==> src/rtl/reel_positioner.sv <==
// rtl/reel_positioner.sv - closed-count reel position controller driving the stepper direction command
module reel_positioner #(
    parameter int POS_W        = 12,
    parameter int MAX_POS      = 4000,
    parameter int STEP_DIV     = 512,
    parameter int SETTLE_TICKS = 4,
    parameter int HOME_TIMEOUT = 4200
) (
    input  logic             clk,
    input  logic             reset,
    input  logic             cmd_valid,
    output logic             cmd_ready,
    input  logic [POS_W-1:0] cmd_target,
    input  logic             stop,
    input  logic             home_sw,
    output logic [1:0]       dir,
    output logic [POS_W-1:0] position,
    output logic             busy,
    output logic             done,
    output logic             fault
);

    localparam int DIV_W  = (STEP_DIV > 1) ? $clog2(STEP_DIV) : 1;
    localparam int SET_W  = (SETTLE_TICKS > 1) ? $clog2(SETTLE_TICKS + 1) : 1;
    localparam int HOME_W = (HOME_TIMEOUT > 1) ? $clog2(HOME_TIMEOUT + 1) : 1;

    localparam logic [DIV_W-1:0]  DIV_LAST    = DIV_W'(STEP_DIV - 1);
    localparam logic [SET_W-1:0]  SETTLE_LAST = SET_W'(SETTLE_TICKS - 1);
    localparam logic [HOME_W-1:0] HOME_LAST   = HOME_W'(HOME_TIMEOUT - 1);
    localparam logic [POS_W-1:0]  MAX_V       = POS_W'(MAX_POS);
    localparam logic [POS_W-1:0]  POS_ONE     = POS_W'(1);

    localparam logic [1:0] DIR_STOP = 2'b00;
    localparam logic [1:0] DIR_IN   = 2'b10;
    localparam logic [1:0] DIR_OUT  = 2'b11;

    typedef enum logic [2:0] {
        S_HOME,
        S_IDLE,
        S_OUT,
        S_IN,
        S_SETTLE,
        S_FAULT
    } state_t;

    state_t            state_q, state_d;
    logic [DIV_W-1:0]  div_q, div_d;
    logic [SET_W-1:0]  settle_q, settle_d;
    logic [HOME_W-1:0] home_q, home_d;
    logic [POS_W-1:0]  pos_q, pos_d;
    logic [POS_W-1:0]  tgt_q, tgt_d;
    logic [1:0]        dir_q, dir_d;
    logic              done_q, done_d;
    logic              tick;
    logic [POS_W-1:0]  tgt_clamp;
    logic [POS_W-1:0]  pos_inc;
    logic [POS_W-1:0]  pos_dec;

    assign tick      = (div_q == DIV_LAST);
    assign div_d     = tick ? '0 : div_q + DIV_W'(1);
    assign tgt_clamp = (cmd_target > MAX_V) ? MAX_V : cmd_target;
    assign pos_inc   = pos_q + POS_ONE;
    assign pos_dec   = pos_q - POS_ONE;

    // Command acceptance is blocked during the done pulse so done and acceptance never coincide.
    assign cmd_ready = (state_q == S_IDLE) && !done_q;
    assign busy      = (state_q != S_IDLE) && (state_q != S_FAULT);
    assign fault     = (state_q == S_FAULT);
    assign done      = done_q;
    assign dir       = dir_q;
    assign position  = pos_q;

    always_comb begin
        state_d  = state_q;
        pos_d    = pos_q;
        tgt_d    = tgt_q;
        settle_d = '0;
        home_d   = '0;
        done_d   = 1'b0;
        case (state_q)
            S_HOME: begin
                home_d = home_q;
                if (tick) begin
                    if (home_sw) begin
                        pos_d   = '0;
                        state_d = S_SETTLE;
                    end else if (home_q == HOME_LAST) begin
                        state_d = S_FAULT;
                    end else begin
                        home_d = home_q + HOME_W'(1);
                    end
                end
            end
            S_IDLE: begin
                if (cmd_valid && cmd_ready) begin
                    tgt_d = tgt_clamp;
                    if (tgt_clamp > pos_q) begin
                        state_d = S_OUT;
                    end else if (tgt_clamp < pos_q) begin
                        state_d = S_IN;
                    end else begin
                        done_d = 1'b1;
                    end
                end
            end
            S_OUT: begin
                if (tick) begin
                    pos_d = pos_inc;
                    if (pos_inc == tgt_q) begin
                        state_d = S_SETTLE;
                    end
                end
                if (stop) begin
                    state_d = S_SETTLE;
                end
            end
            S_IN: begin
                // The home switch wins over the target: the reel is physically fully in.
                if (tick) begin
                    if (home_sw) begin
                        pos_d   = '0;
                        state_d = S_SETTLE;
                    end else if (pos_q == '0) begin
                        state_d = S_SETTLE;
                    end else begin
                        pos_d = pos_dec;
                        if (pos_dec == tgt_q) begin
                            state_d = S_SETTLE;
                        end
                    end
                end
                if (stop) begin
                    state_d = S_SETTLE;
                end
            end
            S_SETTLE: begin
                settle_d = settle_q;
                if (tick) begin
                    if (settle_q == SETTLE_LAST) begin
                        state_d = S_IDLE;
                        done_d  = 1'b1;
                    end else begin
                        settle_d = settle_q + SET_W'(1);
                    end
                end
            end
            default: begin
                state_d = S_FAULT;
            end
        endcase
    end

    // Direction is registered from the next state, so it only moves with state transitions.
    always_comb begin
        dir_d = DIR_STOP;
        case (state_d)
            S_HOME:  dir_d = DIR_IN;
            S_IN:    dir_d = DIR_IN;
            S_OUT:   dir_d = DIR_OUT;
            default: dir_d = DIR_STOP;
        endcase
    end

    always_ff @(posedge clk) begin
        if (reset) begin
            state_q  <= S_HOME;
            div_q    <= '0;
            settle_q <= '0;
            home_q   <= '0;
            pos_q    <= '0;
            tgt_q    <= '0;
            dir_q    <= DIR_STOP;
            done_q   <= 1'b0;
        end else begin
            state_q  <= state_d;
            div_q    <= div_d;
            settle_q <= settle_d;
            home_q   <= home_d;
            pos_q    <= pos_d;
            tgt_q    <= tgt_d;
            dir_q    <= dir_d;
            done_q   <= done_d;
        end
    end

endmodule

==> config.mk <==
export PLATFORM = asap7
export DESIGN_NAME = reel_positioner
export DESIGN_NICKNAME = d
export VERILOG_FILES = /design/src/rtl/reel_positioner.sv
export SDC_FILE = /design/constraint.sdc
export NUM_CORES = 1
export LEC_CHECK = 0
export ABC_AREA = 1
export BUFFER_PORTS_ARGS = -buffer_cell BUFx2_ASAP7_75t_R
export CAP_MARGIN = 20
export CORE_ASPECT_RATIO = 1.5
export CORE_MARGIN = 2
export CORE_UTILIZATION = 35
export CORNER = BC
export CTS_BUF_LIST = BUFx4_ASAP7_75t_R BUFx8_ASAP7_75t_R BUFx16f_ASAP7_75t_R
export CTS_CLUSTER_SIZE = 24
export DETAILED_ROUTE_END_ITERATION = 12
export GPL_TIMING_DRIVEN = 0
export PLACE_DENSITY_LB_ADDON = 0.2
export SETUP_SLACK_MARGIN = 5.0
export SYNTH_ARGS = -nofsm -noshare
export SYNTH_HDL_FRONTEND = slang
export SYNTH_SLANG_ARGS = --single-unit
==> constraint.sdc <==
# times in ps, capacitances in fF
create_clock -name clk -period 310 [get_ports clk]
set_input_delay 46.5 -clock clk [delete_from_list [all_inputs] [get_ports clk]]
set_output_delay 46.5 -clock clk [all_outputs]
set_load 1 [all_outputs]
## After elaboration in Yosys (flattened, before gate mapping)

Cells that the tools add are included.

| storage, ports and cells | value |
|---|---|
| register bits | 55 |
| input bits | 17 |
| output and inout port bits | 18 |
| logic and storage cells | 88 |

| operators by class | value |
|---|---|
| add/subtract/negate cells | 5 |
| order comparisons | 3 |
| equal/unequal tests | 19 |
| multiplexer cells | 32 |
| bitwise gates (word level) | 5 |
| reductions and logical operators | 16 |

Operator list:

| kind | number |
|---|---|
| $mux W12 | 7 |
| $mux W3 | 16 |
| $pmux W12 S3 | 1 |
| $eq A12 B12 Y1 | 2 |
| $eq A3 B2 Y1 const B | 5 |
| $pmux W3 S5 | 1 |
| $add A13 B1 Y13 const B | 1 |
| $eq A13 B13 Y1 const B | 1 |
| $add A12 B1 Y12 const B | 1 |
| $gt A12 B12 Y1 | 1 |
| $gt A12 B12 Y1 const B | 1 |
| $logic_not A12 Y1 | 1 |
| $lt A12 B12 Y1 | 1 |
| $sub A12 B1 Y12 const B | 1 |
| $add A9 B1 Y9 const B | 1 |
| $eq A9 B9 Y1 const B | 1 |
| $ne A2 B2 Y1 const B | 4 |
| $reduce_or A2 Y1 | 4 |
| $eq A3 B3 Y1 const B | 2 |
| $logic_not A3 Y1 | 2 |
| $ne A3 B3 Y1 const B | 2 |
| $reduce_and A6 Y1 | 1 |
| $mux W1 | 5 |
| $not A1 Y1 | 5 |
| 10 further kinds | 13 |

## Logic depth before layout (Yosys ltp)

Gate-level depths: netlist of run 1.

| depth | value |
|---|---|
| depth in word-level cells | 11 |
| depth in mapped cells | 16 |
| mapped depth without buffers | 16 |

## Worst setup path before layout of run 1

OpenSTA, ideal clock, no wires.

| timing path | value |
|---|---|
| kind | reg-to-reg |
| start | register div_q[0] |
| end | register dir_q[0], in the netlist dir[0] |
| library setup time | 15.4 ps |
| arrival | 247.8 ps |
| required time | 294.6 ps |
| path slack | 46.9 ps |
| cell stages (with the launch flop) | 17 |
| path buffers | 0 |
| clock period less this slack | 263.1 ps |
| cell sequence | DFFHQNx1 > NOR2x2 > NAND2x2 > NOR2x2 > NAND2x2 > NOR2x2 > NAND2x2 > NOR2x2 > NAND2x2 > INVx2 > AOI21x1 > NOR2x1 > NOR2x1 > OAI21x1 > NOR2x1 > NAND3x2 > NOR2x2 |

| between the ends | value |
|---|---|
| word-level cells in the longest chain between the ends | 7 |
| elaborated cells on any way between the ends | 13 |
| classes of those cells | eq/ne: 3; mux: 8; reduce/logical: 2 |

RTL lines:

| item | RTL line | source |
|---|---|---|
| from (decl) | 47 | `logic [DIV_W-1:0] div_q, div_d;` |
| from (signal assigned) | 176 | `div_q <= div_d;` |
| $eq A9 B9 Y1 (*) | 59 | `assign tick = (div_q == DIV_LAST);` |
| $mux W3 (on tied branches) | 119, 107 |  |
| $mux W3 (on tied branches) | 132, 113 |  |
| $pmux W3 S5 (*) | 80 | `case (state_q)` |
| $eq A3 B2 Y1 or $logic_not A3 Y1 (tied branches) | 156 | `case (state_d)` |
| $reduce_or A2 Y1 (no source line) | - |  |
| $pmux W2 S2 (*) | 156 |  |
| to (signal assigned) | 181 | `dir_q <= dir_d;` |
| to (decl) | 52 | `logic [1:0] dir_q, dir_d;` |

Mark *: on every way between the ends. The rest lies on a longest branch, timed or not.
A chain may end at the register's enable or synchronous reset.

## Worst setup path in the final report of run 1

| timing path | value |
|---|---|
| start | register div_q[0] |
| end | register pos_q[10], in the netlist position[10] |

| between the ends | value |
|---|---|
| word-level cells in the longest chain between the ends | 3 |
| elaborated cells on any way between the ends | 5 |
| classes of those cells | eq/ne: 4; reduce/logical: 1 |

RTL lines:

| item | RTL line | source |
|---|---|---|
| $eq A9 B9 Y1 (*) | 59 |  |
| $ne A2 B2 Y1 (no source line) | - |  |
| $reduce_and A6 Y1 (no source line) (*) | - |  |
| to (signal assigned) | 179 | `pos_q <= pos_d;` |
| to (decl) | 50 | `logic [POS_W-1:0] pos_q, pos_d;` |

Marks and branches as above.

==> metrics.txt, run 1 <==
Final ANT Viol Nets=0; # hold bufs at CTS=0; fin nets=658; ys async rst share=0%; Die X=15.4 µm; maximum buffer depth of the clock tree=2; Die ar.=326 µm²; share of layout cells above drive strength 1=32.4%; Pwr Density=10300 nW/µm²; kind of cell adding the most delay to the critical path=simple AND/OR/NAND/NOR gates; crit end category=flip-flop; final hold vios=0; synthesized cell area=68.4 µm²; diode count=0; Final min period=283 ps; xor and xnor area share after synthesis=6.59%; Leakage=50.8 nW; # DRC=0; clock-pin slew on the worst setup and hold paths=24 ps; DP Wirelength=1.26 mm; fmax=3.53 GHz; maxcap violations=0; Critical Path RT=350 ps; GRT Util Overall=5.76%; crit path max fanout=10; sequential area share after synthesis=23.4%; Synth area leaders=DFFHQNx1 (23%), NOR2x1 (9.8%), NAND2x1 (7.9%); final worst path period share=91.5%; routed length per placed instance=2.02 µm; largest net degree at the start of global routing=19; Synth top area share=23.4%; IO Pins=35; Tightest Pin Transition=53.4 ps; M2 WL=550 µm; adder-cell share of the synthesized area=0.192%; vias per cell=6.30; crit path DAT=323 ps; status=completed; Starting Density=36.0%; top-count cell post-synth=INVx1; vias in the first global route=4753; Worst Clk Skew=3.91 ps; CP Buf/Inv Count=3; starting DRC count in detailed routing=69; RSZ-0062 raised after global routing=false; Synth-to-Final Area Change=9.98%; WHS=16.6 ps; first-pass GRT wire length=2.42 mm; Netlist cell types=35; max_slew headroom=83.3%; Vias=4827; Syn Inst Count=601; Fillers=994; Crit-path slowest cell=DFFHQNx1; chip height=21.1 µm; Worst Setup Path Type=flip-flop to flip-flop; crit path launch type=flip-flop; largest family of logic cells by synthesized area=simple AND/OR/NAND/NOR gates; I/O Buffers=33; Setup-failing EPs final=0; CTS sink count=55; post-cts gate resize count=0; final wirelength=1.54 mm; latest clock arrival within the worst-skew pair=47 ps; CTS HTree Levels=2; Final Slew Violations=0; worst-path cell chain=NOR2x2 > NAND2x2 > NOR2x2 > NAND2x2 > NOR2x2 > NAND2x2 > NOR2x2 > NAND2x2 > INVx2 > AND2x2 > INVx1 > BUFx2 > OA21x2; clock root cell=BUFx4; YS warnings=1; Avg Inst Size Synth=0.114 µm²; top cell type by total area after synthesis=DFFHQNx1; Hold/Removal Path Class=primary input to flip-flop; simple-gate share of the synthesized area=36.9%; Core Area=190 µm²; DR pass1 iterations=3; Max VDD drop=2.37 mV; Compound-Gate Fraction of Synth Area=23.9%; top cells by count, synth=INVx1 (88), NOR2x1 (77), NAND2x1 (62); Final GP Congestion=0.554; setup_tns=0 ps; M4 WL=65 µm; CTS tree=built; slowest cell delay on critical path=51 ps; CTS buffer count=5; M3 routed WL=878 µm; Site Rows=62; Mapped Nets=618; Overall Power=776 µW; Synth Flop Type=DFFHQNx1; Yosys reg bits=55; FF-to-FF setup slack=27 ps; global route overflow=0; Setup Fix Bufs, Post-CTS=0
worst paths after layout:
check / from / end / cells after the start
worst max-delay path: div_q[0]$_SDFF_PP0_ / position[10]$_SDFFE_PP0P_ / 13
worst min register to register: home_q[7]$_SDFFE_PP0P_ / home_q[7]$_SDFFE_PP0P_ / 1
worst max register to register: div_q[0]$_SDFF_PP0_ / position[10]$_SDFFE_PP0P_ / 13
worst min-delay path: cmd_target[3] / tgt_q[3]$_SDFFE_PP0P_ / 3
layer usage:
metal  global-route usage, %  vias to the layer above  part of all wire (%)
M4                      1.29                       38                   4.2
M6                         0                        0                     0
M5                      1.57                        0                   3.2
M1                         -                     2005                     -
M3                      13.7                      154                    57
M2                      10.8                     2630                    36
M7                         0                        -                     0
where the power goes:
group,switching (mW),internal (mW)
Combinational,0.172,0.124
Sequential,0.0231,0.308
Clock,0.100,0.0471
Total,0.296,0.480
state kept, by name, summed over array words and instances, names as in the netlist:
name	flops
home_q	13
position	12
tgt_q	12
div_q	9
settle_q	3
state_q	3
dir	2
done	1
worst reg2reg max path, delay by kind of cell, from the launching register on:
kind / cells / stage delay, ps
and+or+nand+nor: 9 / 143
DFF: 1 / 51
AOI/OAI and AO/OA: 1 / 25
buffers and inverters: 3 / 59
cell families (layout without fill, tap and decap cells):
| kind of cell | Yosys count | count (layout) |
|---|---|---|
| compound gates | 150 | 150 |
| xor+xnor | 28 | 28 |
| fa+ha+maj | 1 | 1 |
| buf+inv | 117 | 158 |
| flops | 55 | 55 |
| simple gates | 250 | 250 |
placed cells by master (no fill, tap or decap), types with 18 or more instances in the layout:
cell type / synthesis / final
BUFx2: 15 / 48
XOR2x2: 24 / 24
OAI21x1: 30 / 30
NAND2x1: 62 / 62
AO21x1: 18 / 18
OA21x2: 53 / 53
NOR2x1: 77 / 77
INVx1: 88 / 88
AND2x2: 27 / 27
AND3x1: 27 / 27
DFFHQNx1: 55 / 55
AOI21x1: 34 / 34
per-stage QoR:
stage,setup slack (ps),std cells,instance area (µm²),utilization (%)
final,26.5,766,75.2,39.6
after global routing,15.4,766,75.2,39.6
after CTS,27.7,766,75.2,39.6
after detailed placement,17.2,758,74.4,39.2
after global placement,20.4,758,74.4,39.2
after floorplan,46.9,601,68.4,-
cell type report:
cell class                      instances  area (µm²)  area share, %
Buffer                                 22        1.85           2.46
Clock buffer                            5       0.510          0.678
Clock inverter                          3       0.292          0.388
Inverter                               95        4.30           5.72
Multi-Input combinational cell        429        46.2           61.4
Sequential cell                        55        16.0           21.3
Tap cell                              124        3.62           4.81
Timing Repair Buffer                   33        2.41           3.20
No activity file was read; power rests on OpenSTA's default activity.
==> run 2: changes to the inputs <==
Settings changed: CORE_UTILIZATION 35 to 30.
Clock period 310 ps to 275 ps, I/O delays scaled along.
==> run 2 against run 1 <==
Compared with the run above:
- combinational power grew 13%
- register-to-register slack worse by 19 ps
- utilization decreased by 3.3 points
- non-clock buffer count grew 39
- design area increased by 7.0%
- sequential power rose by 13%
- maximum frequency is 5.8% higher
- via count rose by 3.5%
- die area increased by 13%
==> metrics.txt, run 2 (same netlist as run 1, synthesis figures left out) <==
FF-to-FF setup slack=7 ps (-19 ps); Die ar.=367 µm² (+13%); CTS sink count=55 (unchanged); hold_sp=cmd_target[8]; Leakage=58.8 nW (+16%); Core Area=222 µm² (+17%); share of layout cells above drive strength 1=37.9% (+5.5 points); maxcap violations=0 (unchanged); Final GP Congestion=0.538 (-2.8%); M3 usage=12.3% (-1.4 points); final worst path period share=97.4% (+6.0 points); Register Area=16.0 µm² (unchanged); fmax=3.73 GHz (+5.8%); final hold vios=0 (unchanged); crit end category=flip-flop; Vias=4996 (+3.5%); GRT Util Overall=5.32% (-0.44 points); DP Wirelength=1.29 mm (+2.3%); Starting Density=30.9% (-5.2 points); worst r2r path cells=14 (+1); Synth-to-Final Area Change=17.6%; Hold/Removal Path Class=primary input to flip-flop; I/O Buffers=33 (unchanged); fin nets=697 (+5.9%); RSZ-0062 raised after global routing=true; chip height=22.5 µm (+6.5%); routed length per placed instance=1.98 µm (-1.9%); max_slew headroom=83.7% (+0.43 points); CTS HTree Levels=2 (unchanged); final setup margin=7.13 ps (-19.4 ps); global route overflow=0 (unchanged); latest clock arrival within the worst-skew pair=47 ps (about the same); final core occ=36.3% (-3.3 points); Final Slew Violations=0 (unchanged); crit path DAT=305 ps (-19 ps); post-route cell area=80.5 µm² (+7.0%); vias in the first global route=4773 (+0.42%); Fillers=1142 (+15%); largest net degree at the start of global routing=19 (unchanged); vias per cell=6.13 (-2.7%); first-pass GRT wire length=2.48 mm (+2.6%); maximum buffer depth of the clock tree=2 (unchanged); diode count=0 (unchanged); grt M4 use=1.40% (+0.10 points); reg-to-reg critical path startpoint=position[2]$_SDFFE_PP0P_; Final ANT Viol Nets=0 (unchanged); Critical Path RT=312 ps (-38 ps); crit path launch type=flip-flop; CTS tree=built; # hold bufs at CTS=0 (unchanged); most frequent cells in the layout=INVx1 (86), NOR2x1 (74), NAND2x1 (57), DFFHQNx1 (55), OA21x2 (53); hold path depth=2 (-1); Tightest Pin Transition=52.0 ps (-1.37 ps); Multi-input gate area=46.7 µm² (+1.0%); grt peak-use layer=M3; CTS buffer count=5 (unchanged); M2 Resource Use GR=10.4% (-0.44 points); Non-Filler Instances=815 (+6.4%); Top reg by flops=home_q; Worst Clk Skew=4.26 ps (+0.350 ps); WHS=10.0 ps (-6.59 ps); # DRC=0 (unchanged); Worst Setup Path Type=flip-flop to flip-flop; Site Rows=67 (+8.1%); final wirelength=1.61 mm (+4.4%); Die X=16.3 µm (+5.9%); DP Area=74.7 µm² (+0.39%); Max VDD drop=4.23 mV (+79%); Worst Hold Path EP=tgt_q[8]$_SDFFE_PP0P_; clock root cell=BUFx4; DR pass1 iterations=4 (+1); Pwr Density=11700 nW/µm² (+13%); Overall Power=941 µW (+21%); placed insts=768 (+1.3%); Place WS=-8.88 ps (-26.1 ps); clock-pin slew on the worst setup and hold paths=27 ps (+2 ps); status=completed; FF-to-FF End=state_q[2]$_SDFF_PP0_; starting DRC count in detailed routing=56 (-19%); leading cell type in the layout, fill and taps excluded=INVx1; IO Pins=35 (unchanged); setup_tns=0 ps (unchanged); max reg flops=13 (unchanged); crit path max fanout=5 (-5); Final min period=268 ps (-15.6 ps); Setup-failing EPs final=0 (unchanged)
[run 2: worst max path at each step]
stage | from | endpoint | slack, ps | cells after the start
floorplan | div_q[0]$_SDFF_PP0_ | dir[0]$_SDFF_PP0_ | 12 | 16
finish | position[2]$_SDFFE_PP0P_ | state_q[2]$_SDFF_PP0_ | 7 | 14
global route | position[1]$_SDFFE_PP0P_ | state_q[2]$_SDFF_PP0_ | 2 | 14
CTS | position[1]$_SDFFE_PP0P_ | dir[0]$_SDFF_PP0_ | 5 | 13
detailed placement | div_q[0]$_SDFF_PP0_ | position[9]$_SDFFE_PP0P_ | -9 | 13
global placement | state_q[0]$_SDFF_PP0_ | dir[0]$_SDFF_PP0_ | -10 | 11
[run 2: metal layers]
| metal | routed length [µm] | vias to the layer above | share of wire [%] |
|---|---|---|---|
| M7 | 0 | - | 0 |
| M5 | 44 | 0 | 2.7 |
| M1 | - | 2083 | - |
| M2 | 584 | 2747 | 36 |
| M3 | 899 | 134 | 56 |
| M4 | 83 | 32 | 5.1 |
| M6 | 0 | 0 | 0 |
[run 2: power breakdown]
part | internal (mW) | switching, mW
combinational | 0.140 | 0.197
clock | 0.113 | 0.117
sequential | 0.348 | 0.0267
[run 2: final cells by class]
type | count | share of cell area [%]
Timing Repair Buffer | 72 | 7.45
Clock inverter | 1 | 0.145
Sequential cell | 55 | 19.9
Tap cell | 134 | 4.86
Clock buffer | 7 | 1.43
Inverter | 95 | 5.40
Multi-Input combinational cell | 429 | 58.0
Buffer | 22 | 2.77
[run 2: timing repair]
action	in CTS	in global routing
pin swaps	10	17
gates cloned	0	0
endpoints found under the setup margin	16	17
setup buffers	11	28
resized for setup	13	12
[run 2: critical path, cell delays in order, from the launching register on]
cell,delay [ps]
DFFHQNx1,41
BUFx6f,18
NAND2x2,11
NOR2x2,11
BUFx6f,16
AND2x2,15
XOR2x2,25
XOR2x2,25
NAND2x1,8
NOR2x1,11
NAND3x1,9
AOI21x1,18
OAI21x1,17
BUFx3,19
AOI21x1,7
==> run 3: changes to the inputs <==
Settings changed: RECOVER_POWER from default to 100.
==> run 3 against run 2 <==
Compared with the run above:
- utilization about the same
- register-to-register slack about the same
- via count about the same
- sequential power about the same
- die area unchanged
- clock power about the same
- flip-flop and latch count unchanged
- design area decreased by 0.13%
- non-clock buffer count unchanged
- combinational power about the same
- worst hold slack about the same
- critical path type unchanged
- maximum frequency about the same
- critical endpoint unchanged
==> metrics.txt, run 3 (same netlist as run 1, synthesis figures left out) <==
Hold/Removal Path Class=primary input to flip-flop; Sw Ratio=36.2% (about the same); Setup-failing EPs final=0 (unchanged); final wirelength=1.61 mm (about the same); Max VDD drop=4.22 mV (-0.12%); final hold vios=0 (unchanged); # DRC=0 (unchanged); starting DRC count in detailed routing=56 (unchanged); CP Buf/Inv Count=3 (unchanged); Site Rows=67 (unchanged); latest clock arrival within the worst-skew pair=47 ps (about the same); clock share of power=24.4% (about the same); final worst path period share=97.4% (about the same); Synth-to-Final Area Change=17.5%; Critical Path RT=312 ps (about the same); Pwr Density=11700 nW/µm² (+0.11%); DP Wirelength=1.29 mm (unchanged); first-pass GRT wire length=2.48 mm (unchanged); Seq pwr share=39.8% (about the same); maxcap violations=0 (unchanged); Die X=16.3 µm (unchanged); status=completed; diode count=0 (unchanged); Final GP Congestion=0.538 (unchanged); crit path max fanout=5 (unchanged); crit path DAT=305 ps (about the same); Final min period=268 ps (+0.0226 ps); Combinational Power Share=35.8% (about the same); I/O Buffers=33 (unchanged); P_int=601 µW (about the same); Final ANT Viol Nets=0 (unchanged); IO Pins=35 (unchanged); fin nets=697 (unchanged); maximum buffer depth of the clock tree=2 (unchanged); Register Area=16.0 µm² (unchanged); Vias=4999 (+0.060%); CTS tree=built; CTS HTree Levels=2 (unchanged); Worst Setup Path Type=flip-flop to flip-flop; # hold bufs at CTS=0 (unchanged); Die ar.=367 µm² (unchanged); leading cell type in the layout, fill and taps excluded=INVx1; chip height=22.5 µm (unchanged); clock-pin slew on the worst setup and hold paths=26 ps (about the same); Core Area=222 µm² (unchanged); vias in the first global route=4773 (unchanged); Leakage=58.6 nW (-0.28%); RSZ-0062 raised after global routing=true; Multi-input gate area=46.6 µm² (-0.12%); worst-path cell chain=BUFx6f > NAND2x2 > NOR2x2 > BUFx6f > AND2x2 > XOR2x2 > XOR2x2 > NAND2x1 > NOR2x1 > NAND3x1 > AOI21x1 > OAI21x1 > BUFx3 > AOI21x1; Final Slew Violations=0 (unchanged); Fillers=1141 (-0.088%); routed length per placed instance=1.98 µm (about the same); global route overflow=0 (unchanged); Psw=340 µW (about the same); vias per cell=6.13 (about the same); largest net degree at the start of global routing=19 (unchanged); kind of cell adding the most delay to the critical path=simple AND/OR/NAND/NOR gates; Starting Density=30.9% (unchanged); placed insts=768 (unchanged); Crit-path slowest cell=DFFHQNx1; CTS buffer count=5 (unchanged); Overall Power=941 µW (about the same); Worst Clk Skew=4.19 ps (-0.0663 ps); Non-Filler Instances=815 (unchanged); clock root cell=BUFx4; max_slew headroom=83.7% (about the same); Top reg by flops=home_q; CTS sink count=55 (unchanged); crit end category=flip-flop; share of layout cells above drive strength 1=37.7% (-0.15 points); crit path launch type=flip-flop; most frequent cells in the layout=INVx1 (86), NOR2x1 (75), NAND2x1 (57), DFFHQNx1 (55), OA21x2 (53); max reg flops=13 (unchanged); DR pass1 iterations=4 (unchanged); fmax=3.73 GHz (about the same); Tightest Pin Transition=52.0 ps (-0.00208 ps); slowest cell delay on critical path=41 ps (about the same); GRT Util Overall=5.32% (unchanged)
-- run 3: cell count changes in the layout (fill, tap and decap cells not counted) --
cell	delta
BUFx2	+3
BUFx3	-3
NOR2x1	+1
NOR2x2	-1
-- run 3: timing repair --
action,4_1_cts,5_1_grt
pin swaps,10,17
resized for setup,13,12
setup endpoints to repair,16,17
setup buffers,11,28
-- run 3: power groups by stage --
stage / registers (mW) / logic [mW] / clock network [mW]
after detailed placement: 0.388 / 0.337 / 0
after floorplan: 0.384 / 0.285 / 0
after global routing: 0.377 / 0.354 / 0.241
final: 0.374 / 0.337 / 0.230
after CTS: 0.375 / 0.340 / 0.232
after global placement: 0.387 / 0.338 / 0
-- run 3: per-stage QoR --
step | worst slack (ps) | hold WS [ps] | utilization (%) | cell area [µm²] | setup TNS, ps
after CTS | 5.00 | 8.50 | 34.9 | 77.4 | 0
after global placement | -10.0 | 43.3 | 33.7 | 74.7 | -82.0
final | 7.10 | 10.1 | 36.2 | 80.4 | 0
after global routing | 2.24 | 8.69 | 36.2 | 80.4 | 0
after floorplan | 11.9 | 40.9 | - | 68.4 | 0
after detailed placement | -8.88 | 43.3 | 33.7 | 74.7 | -106
-- run 3: layer usage --
layer  GRT usage [%]  vias up  wire length, µm
M5              1.21        0               44
M6                 0        0                0
M4              1.40       32               83
M7                 0        -                0
M2              10.4     2750              584
M3              12.3      134              900
M1                 -     2083                -
-- run 3: layout make-up --
class                      instances  share of cell area [%]
buffer                            22                    2.76
clock buffer                       7                    1.43
clock inverter                     1                   0.145
inverter                          95                    5.41
multi-input combinational        429                    58.0
sequential                        55                    20.0
tap                              134                    4.86
timing repair buffer              72                    7.42
-- run 3: final timing paths --
kind | startpoint | endpoint | slack [ps] | depth (start not counted)
worst max-delay path | position[2]$_SDFFE_PP0P_ | state_q[2]$_SDFF_PP0_ | 7 | 14
worst min-delay path | cmd_target[8] | tgt_q[8]$_SDFFE_PP0P_ | 10 | 2
worst max register to register | position[2]$_SDFFE_PP0P_ | state_q[2]$_SDFF_PP0_ | 7 | 14
worst min register to register | home_q[7]$_SDFFE_PP0P_ | home_q[7]$_SDFFE_PP0P_ | 44 | 1
